### src/rtl/seg7_to_binary_rx.sv
// seg7_to_binary_rx: recovers per-digit 4-bit values from a multiplexed active-low 7-seg bus.
// Optional A..F decode is enabled by defining SEG7_RX_HEX_EN.
module seg7_to_binary_rx #(
    parameter  int NUM_DIGITS    = 4,
    parameter  int STABLE_CYCLES = 8,
    localparam int IDX_W         = (NUM_DIGITS > 1) ? $clog2(NUM_DIGITS) : 1
) (
    input  logic                    clk,
    input  logic                    rst_n,
    input  logic [0:6]              seg_in,
    input  logic [NUM_DIGITS-1:0]   an_in,
    input  logic                    out_ready,
    output logic                    out_valid,
    output logic [3:0]              out_digit,
    output logic [IDX_W-1:0]        out_index,
    output logic                    out_err,
    output logic [4*NUM_DIGITS-1:0] digits_flat,
    output logic [NUM_DIGITS-1:0]   digits_ok,
    output logic                    overflow
);

    localparam int CNT_W  = $clog2(STABLE_CYCLES + 1);
    localparam int SAMP_W = 7 + NUM_DIGITS;
`ifdef SEG7_RX_HEX_EN
    localparam bit HEX_EN = 1'b1;
`else
    localparam bit HEX_EN = 1'b0;
`endif

    typedef enum logic {ST_EMPTY, ST_FULL} out_state_e;

    // Returns {err, digit}; digit is 0 whenever err is set.
    function automatic logic [4:0] decode7(input logic [0:6] p);
        logic [4:0] r;
        case (p)
            7'b0000001: r = 5'h00;
            7'b1001111: r = 5'h01;
            7'b0010010: r = 5'h02;
            7'b0000110: r = 5'h03;
            7'b1001100: r = 5'h04;
            7'b0100100: r = 5'h05;
            7'b0100000: r = 5'h06;
            7'b0001111: r = 5'h07;
            7'b0000000: r = 5'h08;
            7'b0000100: r = 5'h09;
            default: begin
                r = 5'h10;
                if (HEX_EN) begin
                    case (p)
                        7'b0001000: r = 5'h0A;
                        7'b1100000: r = 5'h0B;
                        7'b0110001: r = 5'h0C;
                        7'b1000010: r = 5'h0D;
                        7'b0110000: r = 5'h0E;
                        7'b0111000: r = 5'h0F;
                        default:    r = 5'h10;
                    endcase
                end
            end
        endcase
        return r;
    endfunction

    // Reset asserts asynchronously but is released on a clock edge.
    logic [1:0] rst_sync_q;
    logic       rst_int_n;

    always_ff @(posedge clk or negedge rst_n) begin
        if (!rst_n) rst_sync_q <= 2'b00;
        else        rst_sync_q <= {rst_sync_q[0], 1'b1};
    end
    assign rst_int_n = rst_sync_q[1];

    logic [0:6]            seg_s1_q, seg_s2_q;
    logic [NUM_DIGITS-1:0] an_s1_q, an_s2_q;

    // NOTE: sequential state uses <= so both synchronizer stages sample pre-edge values;
    // with = the two flops would collapse into a single stage.
    always_ff @(posedge clk or negedge rst_int_n) begin
        if (!rst_int_n) begin
            seg_s1_q <= '1;
            seg_s2_q <= '1;
            an_s1_q  <= '1;
            an_s2_q  <= '1;
        end else begin
            seg_s1_q <= seg_in;
            seg_s2_q <= seg_s1_q;
            an_s1_q  <= an_in;
            an_s2_q  <= an_s1_q;
        end
    end

    logic [SAMP_W-1:0]     samp, prev_q;
    logic [NUM_DIGITS-1:0] an_low;
    logic [CNT_W-1:0]      cnt_q, cnt_d;
    logic [IDX_W-1:0]      s_idx;
    logic                  s_legal, s_same, accept;

    assign samp    = {seg_s2_q, an_s2_q};
    assign an_low  = ~an_s2_q;
    assign s_legal = (an_low != '0) && ((an_low & (an_low - NUM_DIGITS'(1))) == '0);
    assign s_same  = (samp == prev_q);
    assign accept  = s_legal && s_same && (cnt_q == CNT_W'(STABLE_CYCLES - 1));

    // NOTE: every variable here gets a default before any branch, so no path infers a latch.
    always_comb begin
        s_idx = '0;
        cnt_d = cnt_q;
        for (int i = 0; i < NUM_DIGITS; i++) begin
            if (an_low[i]) s_idx = IDX_W'(i);
        end
        if (!s_legal)                                cnt_d = '0;
        else if (!s_same)                            cnt_d = CNT_W'(1);
        else if (cnt_q != CNT_W'(STABLE_CYCLES))     cnt_d = cnt_q + CNT_W'(1);
    end

    logic             acc_q;
    logic [0:6]       acc_seg_q;
    logic [IDX_W-1:0] acc_idx_q;

    always_ff @(posedge clk or negedge rst_int_n) begin
        if (!rst_int_n) begin
            cnt_q     <= '0;
            prev_q    <= '1;
            acc_q     <= 1'b0;
            acc_seg_q <= '1;
            acc_idx_q <= '0;
        end else begin
            cnt_q     <= cnt_d;
            prev_q    <= samp;
            acc_q     <= accept;
            acc_seg_q <= seg_s2_q;
            acc_idx_q <= s_idx;
        end
    end

    logic [3:0]            bank_q [NUM_DIGITS];
    logic [NUM_DIGITS-1:0] ok_q;
    logic [4:0]            dec;
    logic                  dec_err, cur_ok, changed, upd;
    logic [3:0]            dec_digit, cur_digit;

    assign dec       = decode7(acc_seg_q);
    assign dec_err   = dec[4];
    assign dec_digit = dec[3:0];
    assign cur_digit = bank_q[acc_idx_q];
    assign cur_ok    = ok_q[acc_idx_q];
    // An error entry is stored as (0, not ok), so only its ok bit needs comparing.
    assign changed   = dec_err ? cur_ok : (!cur_ok || (cur_digit != dec_digit));
    assign upd       = acc_q && changed;

    out_state_e       state_q, state_d;
    logic             load, ovf_set;
    logic [3:0]       out_digit_q;
    logic [IDX_W-1:0] out_index_q;
    logic             out_err_q, overflow_q;

    always_comb begin
        state_d = state_q;
        load    = 1'b0;
        ovf_set = 1'b0;
        case (state_q)
            ST_EMPTY: begin
                if (upd) begin
                    state_d = ST_FULL;
                    load    = 1'b1;
                end
            end
            ST_FULL: begin
                if (out_ready) begin
                    if (upd) load = 1'b1;
                    else     state_d = ST_EMPTY;
                end else if (upd) begin
                    ovf_set = 1'b1;
                end
            end
            default: state_d = ST_EMPTY;
        endcase
    end

    // NOTE: the shadow bank is reset deliberately: digits_flat/digits_ok must read 0 out of
    // reset, so it is built from resettable flops rather than a RAM.
    always_ff @(posedge clk or negedge rst_int_n) begin
        if (!rst_int_n) begin
            state_q     <= ST_EMPTY;
            out_digit_q <= '0;
            out_index_q <= '0;
            out_err_q   <= 1'b0;
            overflow_q  <= 1'b0;
            ok_q        <= '0;
            for (int i = 0; i < NUM_DIGITS; i++) bank_q[i] <= '0;
        end else begin
            state_q <= state_d;
            if (upd) begin
                bank_q[acc_idx_q] <= dec_digit;
                ok_q[acc_idx_q]   <= !dec_err;
            end
            if (load) begin
                out_digit_q <= dec_digit;
                out_index_q <= acc_idx_q;
                out_err_q   <= dec_err;
            end
            if (ovf_set) overflow_q <= 1'b1;
        end
    end

    always_comb begin
        digits_flat = '0;
        for (int i = 0; i < NUM_DIGITS; i++) digits_flat[4*i +: 4] = bank_q[i];
    end

    assign digits_ok = ok_q;
    assign out_valid = (state_q == ST_FULL);
    assign out_digit = out_digit_q;
    assign out_index = out_index_q;
    assign out_err   = out_err_q;
    assign overflow  = overflow_q;

endmodule

### config.mk
export PLATFORM = asap7
export DESIGN_NAME = seg7_to_binary_rx
export DESIGN_NICKNAME = d
export VERILOG_FILES = /design/src/rtl/seg7_to_binary_rx.sv
export SDC_FILE = /design/constraint.sdc
export NUM_CORES = 1
export LEC_CHECK = 0
export BUFFER_PORTS_ARGS = -buffer_cell BUFx2_ASAP7_75t_R
export CAP_MARGIN = 15
export CORE_UTILIZATION = 45
export CORNER = TC
export DETAILED_ROUTE_END_ITERATION = 8
export GPL_TIMING_DRIVEN = 0
export PLACE_DENSITY_LB_ADDON = 0.25
export SYNTH_ARGS = -nofsm -noshare
export SYNTH_HDL_FRONTEND = slang
export SYNTH_SLANG_ARGS = --single-unit
export TNS_END_PERCENT = 5
### constraint.sdc
# times in ps, capacitances in fF
create_clock -name clk -period 858 [get_ports clk]
set_input_delay 171.6 -clock clk [delete_from_list [all_inputs] [get_ports clk]]
set_output_delay 171.6 -clock clk [all_outputs]
set_load 5 [all_outputs]
======== Word-level counts from Yosys, hierarchy flattened ========
Index checks and enable logic that the tools add are counted.
storage, ports and cells
  bits in read-only memories .............. 0
  latch bits .............................. 0
  memory bits (writable) .................. 0
  memories kept ........................... 0
  bits of input ports ..................... 14
  output and inout bits ................... 29
  bits in registers ....................... 78
cells by class
  bitwise operators ....................... 4
  add/sub/neg operators ................... 2
  eq/ne operators ......................... 14
  divide/modulo/power cells ............... 0
  shift operators ......................... 0
  magnitude comparators ................... 4
  multiply operators ...................... 0
  reductions and logical operators ........ 12
  multiplexer cells ....................... 26
operator list
  kind                   number
  $pmux W5 S10           1
  $mux W4                6
  $bwmux W16             1
  $eq A7 B3 Y1 const B   2
  $eq A7 B6 Y1 const B   2
  $eq A7 B7 Y1 const B   2
  $eq A11 B11 Y1         1
  $mux W1                9
  $bmux W4 S2            1
  $demux W4 S2           1
  $eq A7 B1 Y1 const B   1
  $eq A7 B4 Y1 const B   1
  $eq A7 B5 Y1 const B   1
  $logic_not A7 Y1       1
  $logic_and A1 B1 Y1    6
  $add A4 B1 Y4 const B  1
  $and A4 B4 Y4          1
  $bwmux W4              1
  $eq A4 B3 Y1 const B   1
  $logic_not A4 Y1       1
  $mux W2                2
  $ne A4 B4 Y1           1
  $ne A4 B4 Y1 const B   1
  $not A4 Y4             1
  14 further kinds       16

======== Logic depth before layout (Yosys ltp) ========
Gate-level depths: netlist of run 1.
  word-level depth ........................ 11
  mapped depth ............................ 10

======== Worst setup path after synthesis of run 1 ========
OpenSTA, ideal clock, no wires.
  path kind ............................... reg2reg
  start point ............................. register acc_seg_q[4] (netlist bit)
  end point ............................... register bank_q, in the netlist digits_flat[0]
  cell stages (with the launch flop) ...... 10
  slack ................................... 475.1 ps
  data arrival time ....................... 363.9 ps
  data required time ...................... 839.1 ps
  clock period less this slack ............ 382.9 ps
  cells stage by stage .................... DFFASRHQNx1 -> NOR2x1 -> AND5x1 -> AO221x2 -> BUFx6f -> NOR3x2 -> OR4x2 -> NOR2x1 -> BUFx4f -> OA22x2
between the ends
  word-level cells in the longest chain between the ends .. 6
  elaborated cells on any way between the ends .. 16
  classes of those cells .................. 10 x eq/ne; 3 x mux; 3 x reduce/logical
ends and longest elaborated chain
  element                               RTL line  source
  start, declared                       118       logic [0:6] acc_seg_q;
  start signal, assigned                132       acc_seg_q <= seg_s2_q;
  $eq A7 B3 Y1 (tied with other cells)  35        case (p)
  $pmux W5 S10 *                        35
  $ne A4 B4 Y1                          149       assign changed = dec_err ? cur_ok : (!cur_ok || (cur_digit != dec_digit));
  $logic_or A1 B1 Y1                    149
  $mux W1                               149
  $logic_and A1 B1 Y1                   150       assign upd = acc_q && changed;
  end signal, assigned by index         195       bank_q[acc_idx_q] <= dec_digit;
  end, declared                         137       logic [3:0] bank_q [NUM_DIGITS];
Mark *: on every way between the ends. The rest lies on a longest branch, timed or not.
A chain may end at the register's enable or synchronous reset.

======== Worst setup path in the final report of run 1 ========
  start point ............................. register acc_seg_q[4] (netlist bit)
  end point ............................... register bank_q, in the netlist digits_flat[2]
The elaborated chain is that of the path after synthesis.

==> results of run 1 <==
worst register-to-register path, stage by stage (launching register included):
cell and delay (ps):
DFFASRHQNx1 90, NOR2x1 23, AND5x1 50, AO221x2 37
BUFx6f 22, NOR3x2 24, OR4x2 61, NOR2x1 36
BUFx4f 36, OA22x2 28
per-stage QoR:
stage                     hold WS (ps)  power, mW
after floorplan                   46.6     0.0896
after global placement            46.7     0.0921
after detailed placement          47.5     0.0935
after CTS                         40.7      0.150
after global routing              42.1      0.154
final                             40.3      0.149
power groups by stage:
| stage | logic, mW | registers (mW) | clock network [mW] |
|---|---|---|---|
| floorplan | 0.0150 | 0.0746 | 0 |
| global placement | 0.0172 | 0.0749 | 0 |
| detailed placement | 0.0187 | 0.0749 | 0 |
| CTS | 0.0187 | 0.0725 | 0.0584 |
| global route | 0.0199 | 0.0726 | 0.0617 |
| finish | 0.0188 | 0.0724 | 0.0575 |
path summary, 6_finish.rpt:
kind	to	slack, ps
worst max-delay path	digits_flat[2]$_DFFE_PN0P_	438
worst min-delay path	an_s2_q[2]$_DFF_PN1_	40
worst max register to register	digits_flat[2]$_DFFE_PN0P_	438
worst min register to register	an_s2_q[2]$_DFF_PN1_	40
max in group asynchronous	acc_seg_q[5]$_DFF_PN1_	654
min in group asynchronous	cnt_q[2]$_DFFE_PN0P_	53
final cells by class:
type	instances	area (µm²)	area share [%]
clock inverters	4	0.335	0.553
tie cells	72	3.15	5.19
flip-flops and latches	71	26.9	44.4
well taps	76	2.22	3.65
inverters	66	2.90	4.78
repair buffers	45	3.85	6.35
multi-input cells	169	19.2	31.7
clock buffers	12	1.11	1.83
plain buffers	8	0.933	1.54
logic make-up (layout without fill, tap and decap cells):
| family | after synthesis | in the layout | share of synthesized area (%) |
|---|---|---|---|
| flip-flops | 71 | 71 | 53.8 |
| XOR/XNOR | 17 | 17 | 5.48 |
| AND/OR/NAND/NOR | 85 | 85 | 16.1 |
| AO/OA/AOI/OAI | 67 | 67 | 16.8 |
| other | 1 | 72 | 0.0874 |
| buffers and inverters | 74 | 135 | 7.64 |
registers in the layout, summed over array words and instances (netlist names), 2 cells and up:
| name | flops |
|---|---|
| out_index | 2 |
| cnt_q | 4 |
| rst_sync_q | 2 |
| digits_flat | 16 |
| an_s2_q | 4 |
| digits_ok | 4 |
| an_s1_q | 4 |
| acc_idx_q | 2 |
| acc_seg_q | 7 |
| out_digit | 4 |
| seg_s1_q | 7 |
| prev_q | 4 |
| seg_s2_q | 7 |
per-layer routing:
layer | global-route usage, % | vias up | routed length [µm]
M1 | - | 1231 | -
M2 | 14.6 | 1766 | 311
M3 | 14.6 | 174 | 451
M4 | 1.91 | 28 | 63
M5 | 2.23 | 0 | 18
M6 | 0 | 0 | 0
M7 | 0 | - | 0
cell usage in the layout, fill, tap and decap left out, drive strengths merged:
| master | netlist | final |
|---|---|---|
| OR3 | 18 | 18 |
| NOR2 | 5 | 5 |
| XOR2 | 3 | 3 |
| AO221 | 1 | 1 |
| OA221 | 1 | 1 |
| XNOR2 | 14 | 14 |
| OA211 | 7 | 7 |
| DFFASRHQN | 71 | 71 |
| AO22 | 2 | 2 |
| OAI21 | 4 | 4 |
| AOI22 | 6 | 6 |
| AND2 | 5 | 5 |
| AOI21 | 1 | 1 |
| AO211 | 1 | 1 |
| AND3 | 17 | 17 |
| OA22 | 13 | 13 |
| OAI22 | 4 | 4 |
| AO32 | 2 | 2 |
| BUF | 8 | 65 |
| NAND2 | 16 | 16 |
| AOI211 | 2 | 2 |
| OR4 | 4 | 4 |
| INV | 66 | 70 |
| OR2 | 7 | 7 |
| OA21 | 13 | 13 |
| AND4 | 9 | 9 |
| AO21 | 10 | 10 |
| NOR3 | 2 | 2 |
| AND5 | 2 | 2 |
| TIEHI | 1 | 72 |
==> results.md, run 1 <==
- H-tree Lvls: 3
- CP Capture Type: register
- Seq/Total Area, Yosys: 53.8%
- Number of port buffers: 42
- RSZ-0062 raised after global routing: false
- Internal power: 101 µW
- Synth cell count leaders: 71 x DFFASRHQNx1, 66 x INVx1, 18 x OR3x1
- Crit path cell chain: NOR2x1 > AND5x1 > AO221x2 > BUFx6f > NOR3x2 > OR4x2 > NOR2x1 > BUFx4f > OA22x2
- Post-CTS Resized: 0
- Synth-to-Final Area Change: 21.2%
- Mean Syn Cell Area: 0.159 µm²
- CP max stage delay: 90 ps
- Top-level port count: 43
- Status: finished, final reports clean
- Die width: 12.5 µm
- Layout Utilization: 56.4%
- Sw Share: 32.2%
- Hold wc startpoint: an_s1_q[2]$_DFF_PN1_
- Die Y: 12.5 µm
- Hold path depth: 1
- Final Setup Violations: 0
- N_diodes: 0
- Post-Place Setup Slack: 447 ps
- Vias in the first global route: 3078
- Clock-pin transition on the worst setup and hold timing paths: 35 ps
- Slowest cell on crit path: DFFASRHQNx1
- Rows: 38
- CTS tree: built
- Pwr per Cell Area: 2450 mW/mm²
- Setup crit start kind: register
- Worst setup slack after layout: 438 ps
- Depth of the worst register-to-register path: 9
- CP bufs+invs: 2
- Sum Neg Setup Slack: 0 ps
- Clock Latency Late Sink: 64 ps
- CTS hold repair buffers: 0
- Slew margin rel.: 75.7%
- Final Hold Viols: 0
- Cells after synthesis: 315
- Peak VDD IR: 0.755 mV
- LEAKAGE: 44.3 nW
- Post-CTS Setup Bufs: 0
- Synth warn: 1
- Number of synthesized register bits: 71
- Number of max-cap violations: 0
- Synthesized area: 50.0 µm²
- Number of fill cells: 577
- Drt first pass iters: 4
- Cells after DPL: 507
- Worst Setup SP: acc_seg_q[4]$_DFF_PN1_
- Post-route ant nets: 0
- Worst-path maximum fanout: 10
- Most numerous cell on the critical path: NOR2x1
- Final min period: 420 ps
- GRT Util Overall: 6.84%
- CP Depth: 9
- Grt total ovfl: 0
- Unique masters post-synth: 38
- Clock Skew: 5.92 ps
- Average routed wire per standard cell: 1.62 µm
- Initial core utilization: 46.5%
- Die area: 157 µm²
- WP data arrival: 469 ps
- Top cell type's share of synthesized area: 53.8%
- Vias/cell: 6.12
- Clk Tree Root Cell: BUFx2
- Main area contributors after synthesis: DFFASRHQNx1 54%, INVx1 5.8%, XNOR2x2 4.5%
- Seq pwr share: 48.7%
- Worst Hold Class: register to register
- Post-synth top area cell: DFFASRHQNx1
- Critical path class: register to register
- Fmax achieved: 2380 MHz
- Core ar.: 107 µm²
- Worst r2r src: acc_seg_q[4]$_DFF_PN1_
- Largest net degree at the start of global routing: 25
- Combinational power share: 12.6%
- Via count: 3199
- Iter 0 DRT Violations: 92
- Routability cong.: 0.571
- Most common cell in the netlist: DFFASRHQNx1
- First-pass GRT wire length: 1430 µm
- CP required: 906 ps
- Longest Clk Path Bufs: 2
- CTS Buf Count: 9
- Routed WL: 845 µm
- Worst path top cell family by delay: simple AND/OR/NAND/NOR gates
- Clock Sinks: 71
- Final Max Tran Viols: 0
- Final period util: 49.0%
- Worst slew pin tran: 77.7 ps
- DRC Markers: 0
- Layout cell share with drive strength beyond 1: 31.1%
- Hpwl dp: 665 µm
- Net Sw Power: 47.9 µW
- Ys flop type: DFFASRHQNx1
- Dpl cell area: 59.2 µm²
- Fin cells: 523
- Final #Nets: 456
- Final instance area: 60.7 µm²
- Asr flop ratio synth: 100%
- Clock power frac: 38.7%
No activity file was read; power rests on OpenSTA's default activity.
==> run 2, diff against run 1 <==
- ABC_AREA: unset -> 1
- clock period: 858 -> 430 ps (I/O delays scaled with it)
==> results.md, run 2 <==
- Most frequent cells in the layout: 76 x INVx1, 72 x TIEHIx1, 71 x DFFASRHQNx1
- CP bufs+invs: 2 (unchanged)
- Largest net degree at the start of global routing: 37 (+48%)
- Clock-pin transition on the worst setup and hold timing paths: 24 ps (-11 ps)
- Post-CTS Setup Bufs: 0 (unchanged)
- Worst setup slack after layout: 44.3 ps (-393 ps)
- WHS: 7.89 ps (-32.4 ps)
- RSZ-0062 raised after global routing: false
- Grt total ovfl: 0 (unchanged)
- Via count: 3425 (+7.1%)
- N_diodes: 0 (unchanged)
- CTS hold repair buffers: 0 (unchanged)
- Number of fill cells: 699 (+21%)
- LEAKAGE: 52.2 nW (+18%)
- Clk Tree Root Cell: BUFx4
- Clock Latency Late Sink: 65 ps (about the same)
- Die Y: 13.6 µm (+8.3%)
- Top cell type's share of synthesized area: 44.6% (-9.2 points)
- Longest Clk Path Bufs: 2 (unchanged)
- Rows: 42 (+11%)
- Final #Nets: 534 (+17%)
- Final min period: 386 ps (-34.7 ps)
- H-tree Lvls: 3 (unchanged)
- Final period util: 89.7% (+41 points)
- CP required: 476 ps (-430 ps)
- Core ar.: 131 µm² (+22%)
- Crit path cell chain: NOR2x1 > AND2x2 > NAND2x1 > NAND2x2 > NOR2x2 > NAND2x2 > OAI21x1 > AOI21x1 > BUFx12f > BUFx12f > NAND3x1 > NAND2x2
- CTS tree: built
- First-pass GRT wire length: 1600 µm (+12%)
- Status: finished, final reports clean
- Tot Pwr: 307 µW (+110%)
- CP Capture Type: register
- Worst path top cell family by delay: simple AND/OR/NAND/NOR gates
- Average routed wire per standard cell: 1.55 µm (-4.2%)
- Die area: 185 µm² (+17%)
- Synth cell count leaders: 77 x INVx1, 71 x DFFASRHQNx1, 43 x NAND2x1
- Unique masters post-synth: 31 (-18%)
- Cells after synthesis: 395 (+25%)
- Vias in the first global route: 3439 (+12%)
- Final instance area: 71.0 µm² (+17%)
- Pwr per Cell Area: 4320 mW/mm² (+76%)
- Synth warn: 1 (unchanged)
- Most numerous cell on the critical path: NAND2x2
- Clock Skew: 4.59 ps (-1.33 ps)
- CTS Buf Count: 9 (unchanged)
- Setup crit start kind: register
- Number of port buffers: 42 (unchanged)
- Worst slew pin tran: 123 ps (+45.2 ps)
- Worst Hold Class: input port to asynchronous set/reset pin
- Iter 0 DRT Violations: 78 (-15%)
- Number of max-cap violations: 0 (unchanged)
- Hpwl dp: 713 µm (+7.2%)
- Synth-to-Final Area Change: 17.6%
- Synthesized area: 60.4 µm² (+21%)
- Initial core utilization: 46.1% (-0.46 points)
- Clock Sinks: 71 (unchanged)
- Final Hold Viols: 0 (unchanged)
- Routed length on M2: 356 µm (+14%)
- Layout cell share with drive strength beyond 1: 26.3% (-4.8 points)
- Most common cell in the netlist: INVx1
- Mean Syn Cell Area: 0.153 µm² (-3.7%)
- Post-CTS Resized: 0 (unchanged)
- Slew margin rel.: 61.6% (-14 points)
- Fmax achieved: 2590 MHz (+9.0%)
- Post-Place Setup Slack: 46.0 ps (-401 ps)
- Final Max Tran Viols: 0 (unchanged)
- GRT Util Overall: 6.98% (+0.15 points)
- Post-route ant nets: 0 (unchanged)
- Critical path class: register to register
- Worst-path maximum fanout: 10 (unchanged)
- Routed WL: 943 µm (+12%)
- Vias/cell: 5.62 (-8.1%)
- Dpl cell area: 69.5 µm² (+17%)
- Top-level port count: 43 (unchanged)
- Layout Utilization: 54.2% (-2.2 points)
- Seq/Total Area, Yosys: 44.6% (-9.2 points)
- Peak VDD IR: 1.71 mV (+130%)
- Slowest cell on crit path: DFFASRHQNx1
- Asr flop ratio synth: 100% (unchanged)
- Post-synth top area cell: DFFASRHQNx1
- Ys flop type: DFFASRHQNx1
- Wire length on M3: 491 µm (+8.9%)
- DRC Markers: 0 (unchanged)
- Final Setup Violations: 0 (unchanged)
- M4 routed WL: 65 µm (+3.2%)
- Commonest non-fill, non-tap cell in the layout: INVx1
- Drt first pass iters: 3 (-1)
- WP data arrival: 432 ps (-37 ps)
- CP max stage delay: 88 ps (-2 ps)
- Main area contributors after synthesis: DFFASRHQNx1 45%, NAND3x1 8.0%, NAND2x2 7.2%
- Number of synthesized register bits: 71 (unchanged)
- Routability cong.: 0.514 (-10%)
- Die width: 13.6 µm (+8.3%)
- Largest register FFs: 16 (unchanged)
## run 2: cell count changes in the layout (fill, tap and decap cells not counted), sizes merged, moves of 12 or more
cell / previous run / this run
NAND2: 16 / 73
OAI21: 4 / 36
NAND3: 0 / 31
NOR2: 5 / 36
INV: 70 / 90
OR3: 18 / 3
AND3: 17 / 4
OA21: 13 / 0
OA22: 13 / 0
XNOR2: 14 / 2
## run 2: logic make-up after synthesis
group / share of synthesized area [%]
other: 0.0724
XOR/XNOR: 3.19
AO/OA/AOI/OAI: 10.5
flip-flops: 44.6
buffers and inverters: 10.6
adder cells (fa/ha/maj): 0.217
AND/OR/NAND/NOR: 30.9
## run 2: worst paths after layout
| path | from | endpoint | slack [ps] | cells past startpoint |
|---|---|---|---|---|
| setup / recovery | acc_seg_q[4]$_DFF_PN1_ | digits_flat[8]$_DFFE_PN0P_ | 44 | 12 |
| hold / removal | rst_n | rst_sync_q[0]$_DFF_PN0_ | 8 | 1 |
| setup reg to reg | acc_seg_q[4]$_DFF_PN1_ | digits_flat[8]$_DFFE_PN0P_ | 44 | 12 |
| hold reg to reg | seg_s1_q[6]$_DFF_PN1_ | seg_s2_q[6]$_DFF_PN1_ | 43 | 1 |
| max in group asynchronous | rst_sync_q[1]$_DFF_PN0_ | seg_s2_q[3]$_DFF_PN1_ | 249 | 2 |
| min in group clk | an_in[0] | an_s1_q[0]$_DFF_PN1_ | 18 | 1 |
## run 2: layer usage
metal  track usage [%]  vias up  part of all wire (%)
M7                   0        -                     0
M1                   -     1374                     -
M2                14.4     1908                    38
M6                   0        0                     0
M5                2.37        0                   3.1
M4                2.86       28                   6.9
M3                14.5      115                    52
## run 2: report_power, final
part	internal, mW	switching [mW]
Clock	0.0476	0.0772
Sequential	0.135	0.00355
Combinational	0.0144	0.0284
## run 2: metrics by stage
step / cells / TNS, ps
2_1_floorplan: 466 / 0
3_3_place_gp: 592 / -424
3_5_place_dp: 593 / 0
4_1_cts: 609 / 0
5_1_grt: 609 / 0
6_report: 609 / 0
## run 2: final cells by class
type / instances / area, µm² / area share, %
inverters: 84 / 3.86 / 5.44
repair buffers: 43 / 3.50 / 4.93
multi-input cells: 225 / 27.0 / 38.1
tie cells: 72 / 3.15 / 4.43
plain buffers: 14 / 2.57 / 3.61
clock buffers: 10 / 0.991 / 1.40
flip-flops and latches: 71 / 26.9 / 37.9
well taps: 84 / 2.45 / 3.45
clock inverters: 6 / 0.554 / 0.780
## run 2: worst register-to-register path: stages, from the launching register on
cell         delay, ps
DFFASRHQNx1         88
NOR2x1              32
AND2x2              29
NAND2x1             14
NAND2x2             22
NOR2x2              21
NAND2x2             34
OAI21x1             23
AOI21x1             24
BUFx12f             26
BUFx12f             24
NAND3x1             18
NAND2x2             13
==> run 3, diff against run 2 <==
- BUFFER_PORTS_ARGS: -buffer_cell BUFx2_ASAP7_75t_R -> unset
- DONT_BUFFER_PORTS: unset -> 1
==> results.md, run 3 (synthesis gave the netlist of run 2 again) <==
- Worst setup slack after layout: 41.7 ps (-2.59 ps)
- Die width: 13.6 µm (unchanged)
- RSZ-0062 raised after global routing: false
- Sum Neg Setup Slack: 0 ps (unchanged)
- Pwr per Cell Area: 4430 mW/mm² (+2.7%)
- Status: finished, final reports clean
- Largest register FFs: 16 (unchanged)
- Number of port buffers: 0 (-100%)
- Vias in the first global route: 3316 (-3.6%)
- Setup crit start kind: register
- Number of max-cap violations: 0 (unchanged)
- CTS tree: built
- Final Hold Viols: 0 (unchanged)
- First-pass GRT wire length: 1600 µm (+0.31%)
- Clock power frac: 40.4% (-0.3 points)
- Combinational power share: 14.0% (about the same)
- Post-Place Setup Slack: 44.8 ps (-1.18 ps)
- Fmax achieved: 2580 MHz (-0.67%)
- Most frequent cells in the layout: 76 x INVx1, 72 x TIEHIx1, 71 x DFFASRHQNx1
- WP data arrival: 435 ps (+3 ps)
- CTS Buf Count: 9 (unchanged)
- Hpwl dp: 710 µm (-0.39%)
- Die area: 185 µm² (unchanged)
- Final Setup Violations: 0 (unchanged)
- Rows: 42 (unchanged)
- Core ar.: 131 µm² (unchanged)
- Tot Pwr: 305 µW (-0.50%)
- Vias/cell: 5.83 (+3.6%)
- Grt total ovfl: 0 (unchanged)
- Peak VDD IR: 1.70 mV (-0.54%)
- Critical path class: register to register
- Post-CTS Setup Bufs: 0 (unchanged)
- Worst Hold Class: input port to asynchronous set/reset pin
- Post-route ant nets: 0 (unchanged)
- Clk Tree Root Cell: BUFx4
- Sw Share: 35.4% (-0.21 points)
- Synth-to-Final Area Change: 14.0%
- CP required: 477 ps (about the same)
- Clock Skew: 4.99 ps (+0.395 ps)
- WHS: 7.57 ps (-0.318 ps)
- Die Y: 13.6 µm (unchanged)
- Worst slew pin tran: 116 ps (-7.17 ps)
- Final period util: 90.3% (+0.60 points)
- Iter 0 DRT Violations: 72 (-7.7%)
- Net Sw Power: 108 µW (-1.1%)
- Worst-path maximum fanout: 10 (unchanged)
- Reg2reg setup slack: 42 ps (-3 ps)
- Final Max Tran Viols: 0 (unchanged)
- Top-level port count: 43 (unchanged)
- DRC Markers: 0 (unchanged)
- Routed WL: 951 µm (+0.85%)
- Clock-pin transition on the worst setup and hold timing paths: 25 ps (about the same)
- Number of fill cells: 657 (-6.0%)
- H-tree Lvls: 3 (unchanged)
- Via count: 3373 (-1.5%)
- LEAKAGE: 48.3 nW (-7.5%)
- N_diodes: 0 (unchanged)
- Internal power: 197 µW (-0.17%)
- Longest Clk Path Bufs: 2 (unchanged)
- GRT Util Overall: 7.08% (+0.10 points)
- Clock Latency Late Sink: 65 ps (about the same)
- Initial core utilization: 46.1% (unchanged)
- Slew margin rel.: 63.9% (+2.2 points)
- Seq pwr share: 45.6% (+0.3 points)
- Average routed wire per standard cell: 1.64 µm (+6.1%)
- Final min period: 388 ps (+2.59 ps)
- Routability cong.: 0.505 (-1.6%)
- CP Capture Type: register
- Drt first pass iters: 2 (-1)
- Clock Sinks: 71 (unchanged)
- Layout cell share with drive strength beyond 1: 21.8% (-4.5 points)
- Commonest non-fill, non-tap cell in the layout: INVx1
- Largest net degree at the start of global routing: 37 (unchanged)
- Final #Nets: 504 (-5.6%)
[run 3: timing repair]
item | in CTS | in global routing
hold buffers | 1 | 11
resized for setup | 0 | 0
setup endpoints to repair | 0 | 0
hold endpoints to repair | 2 | 11
[run 3: worst paths after layout]
check	start	endpoint	depth (start not counted)
worst min-delay path	rst_n	rst_sync_q[0]$_DFF_PN0_	1
worst max register to register	acc_seg_q[4]$_DFF_PN1_	digits_flat[9]$_DFFE_PN0P_	12
worst min register to register	seg_s1_q[3]$_DFF_PN1_	seg_s2_q[3]$_DFF_PN1_	1
worst max-delay path	acc_seg_q[4]$_DFF_PN1_	digits_flat[9]$_DFFE_PN0P_	12
min in group clk	seg_in[0]	seg_s1_q[0]$_DFF_PN1_	1
max in group asynchronous	rst_sync_q[1]$_DFF_PN0_	seg_s1_q[2]$_DFF_PN1_	2
[run 3: power groups by stage]
stage               logic, mW  clock network, mW  registers [mW]
finish                 0.0427              0.123           0.139
detailed placement     0.0407                  0           0.143
CTS                    0.0410              0.126           0.139
global placement       0.0391                  0           0.143
global route           0.0453              0.133           0.139
floorplan              0.0360                  0           0.143
[run 3: metrics by stage]
stage / std cells / util [%] / instance area, µm²
3_3_place_gp: 550 / 50.3 / 65.9
2_1_floorplan: 466 / - / 63.5
6_report: 579 / 52.5 / 68.8
5_1_grt: 579 / 52.5 / 68.8
4_1_cts: 568 / 51.9 / 68.0
3_5_place_dp: 551 / 50.7 / 66.4
[run 3: layout make-up]
type / instances / area [µm²] / area share [%]
clock inverter: 6 / 0.554 / 0.805
sequential: 71 / 26.9 / 39.1
inverter: 84 / 3.86 / 5.61
tie: 72 / 3.15 / 4.58
buffer: 14 / 2.57 / 3.73
tap: 84 / 2.45 / 3.56
timing repair buffer: 13 / 1.31 / 1.91
clock buffer: 10 / 0.991 / 1.44
multi-input combinational: 225 / 27.0 / 39.3
[run 3: routing by layer]
| layer | part of all wire, % | routed length, µm | GRT usage, % |
|---|---|---|---|
| M7 | 0 | 0 | 0 |
| M6 | 0 | 0 | 0 |
| M5 | 3.0 | 29 | 2.48 |
| M4 | 7.9 | 75 | 3.01 |
| M3 | 52 | 496 | 14.9 |
| M2 | 37 | 349 | 14.2 |
[run 3: critical path, cell delays in order, from the launching register on]
cell and delay, ps:
DFFASRHQNx1 89, NOR2x1 31, AND2x2 28, NAND2x1 14
NAND2x2 22, NOR2x2 20, NAND2x2 34, OAI21x1 22
AOI21x1 24, BUFx12f 27, BUFx12f 23, NAND3x1 16
NAND2x2 14
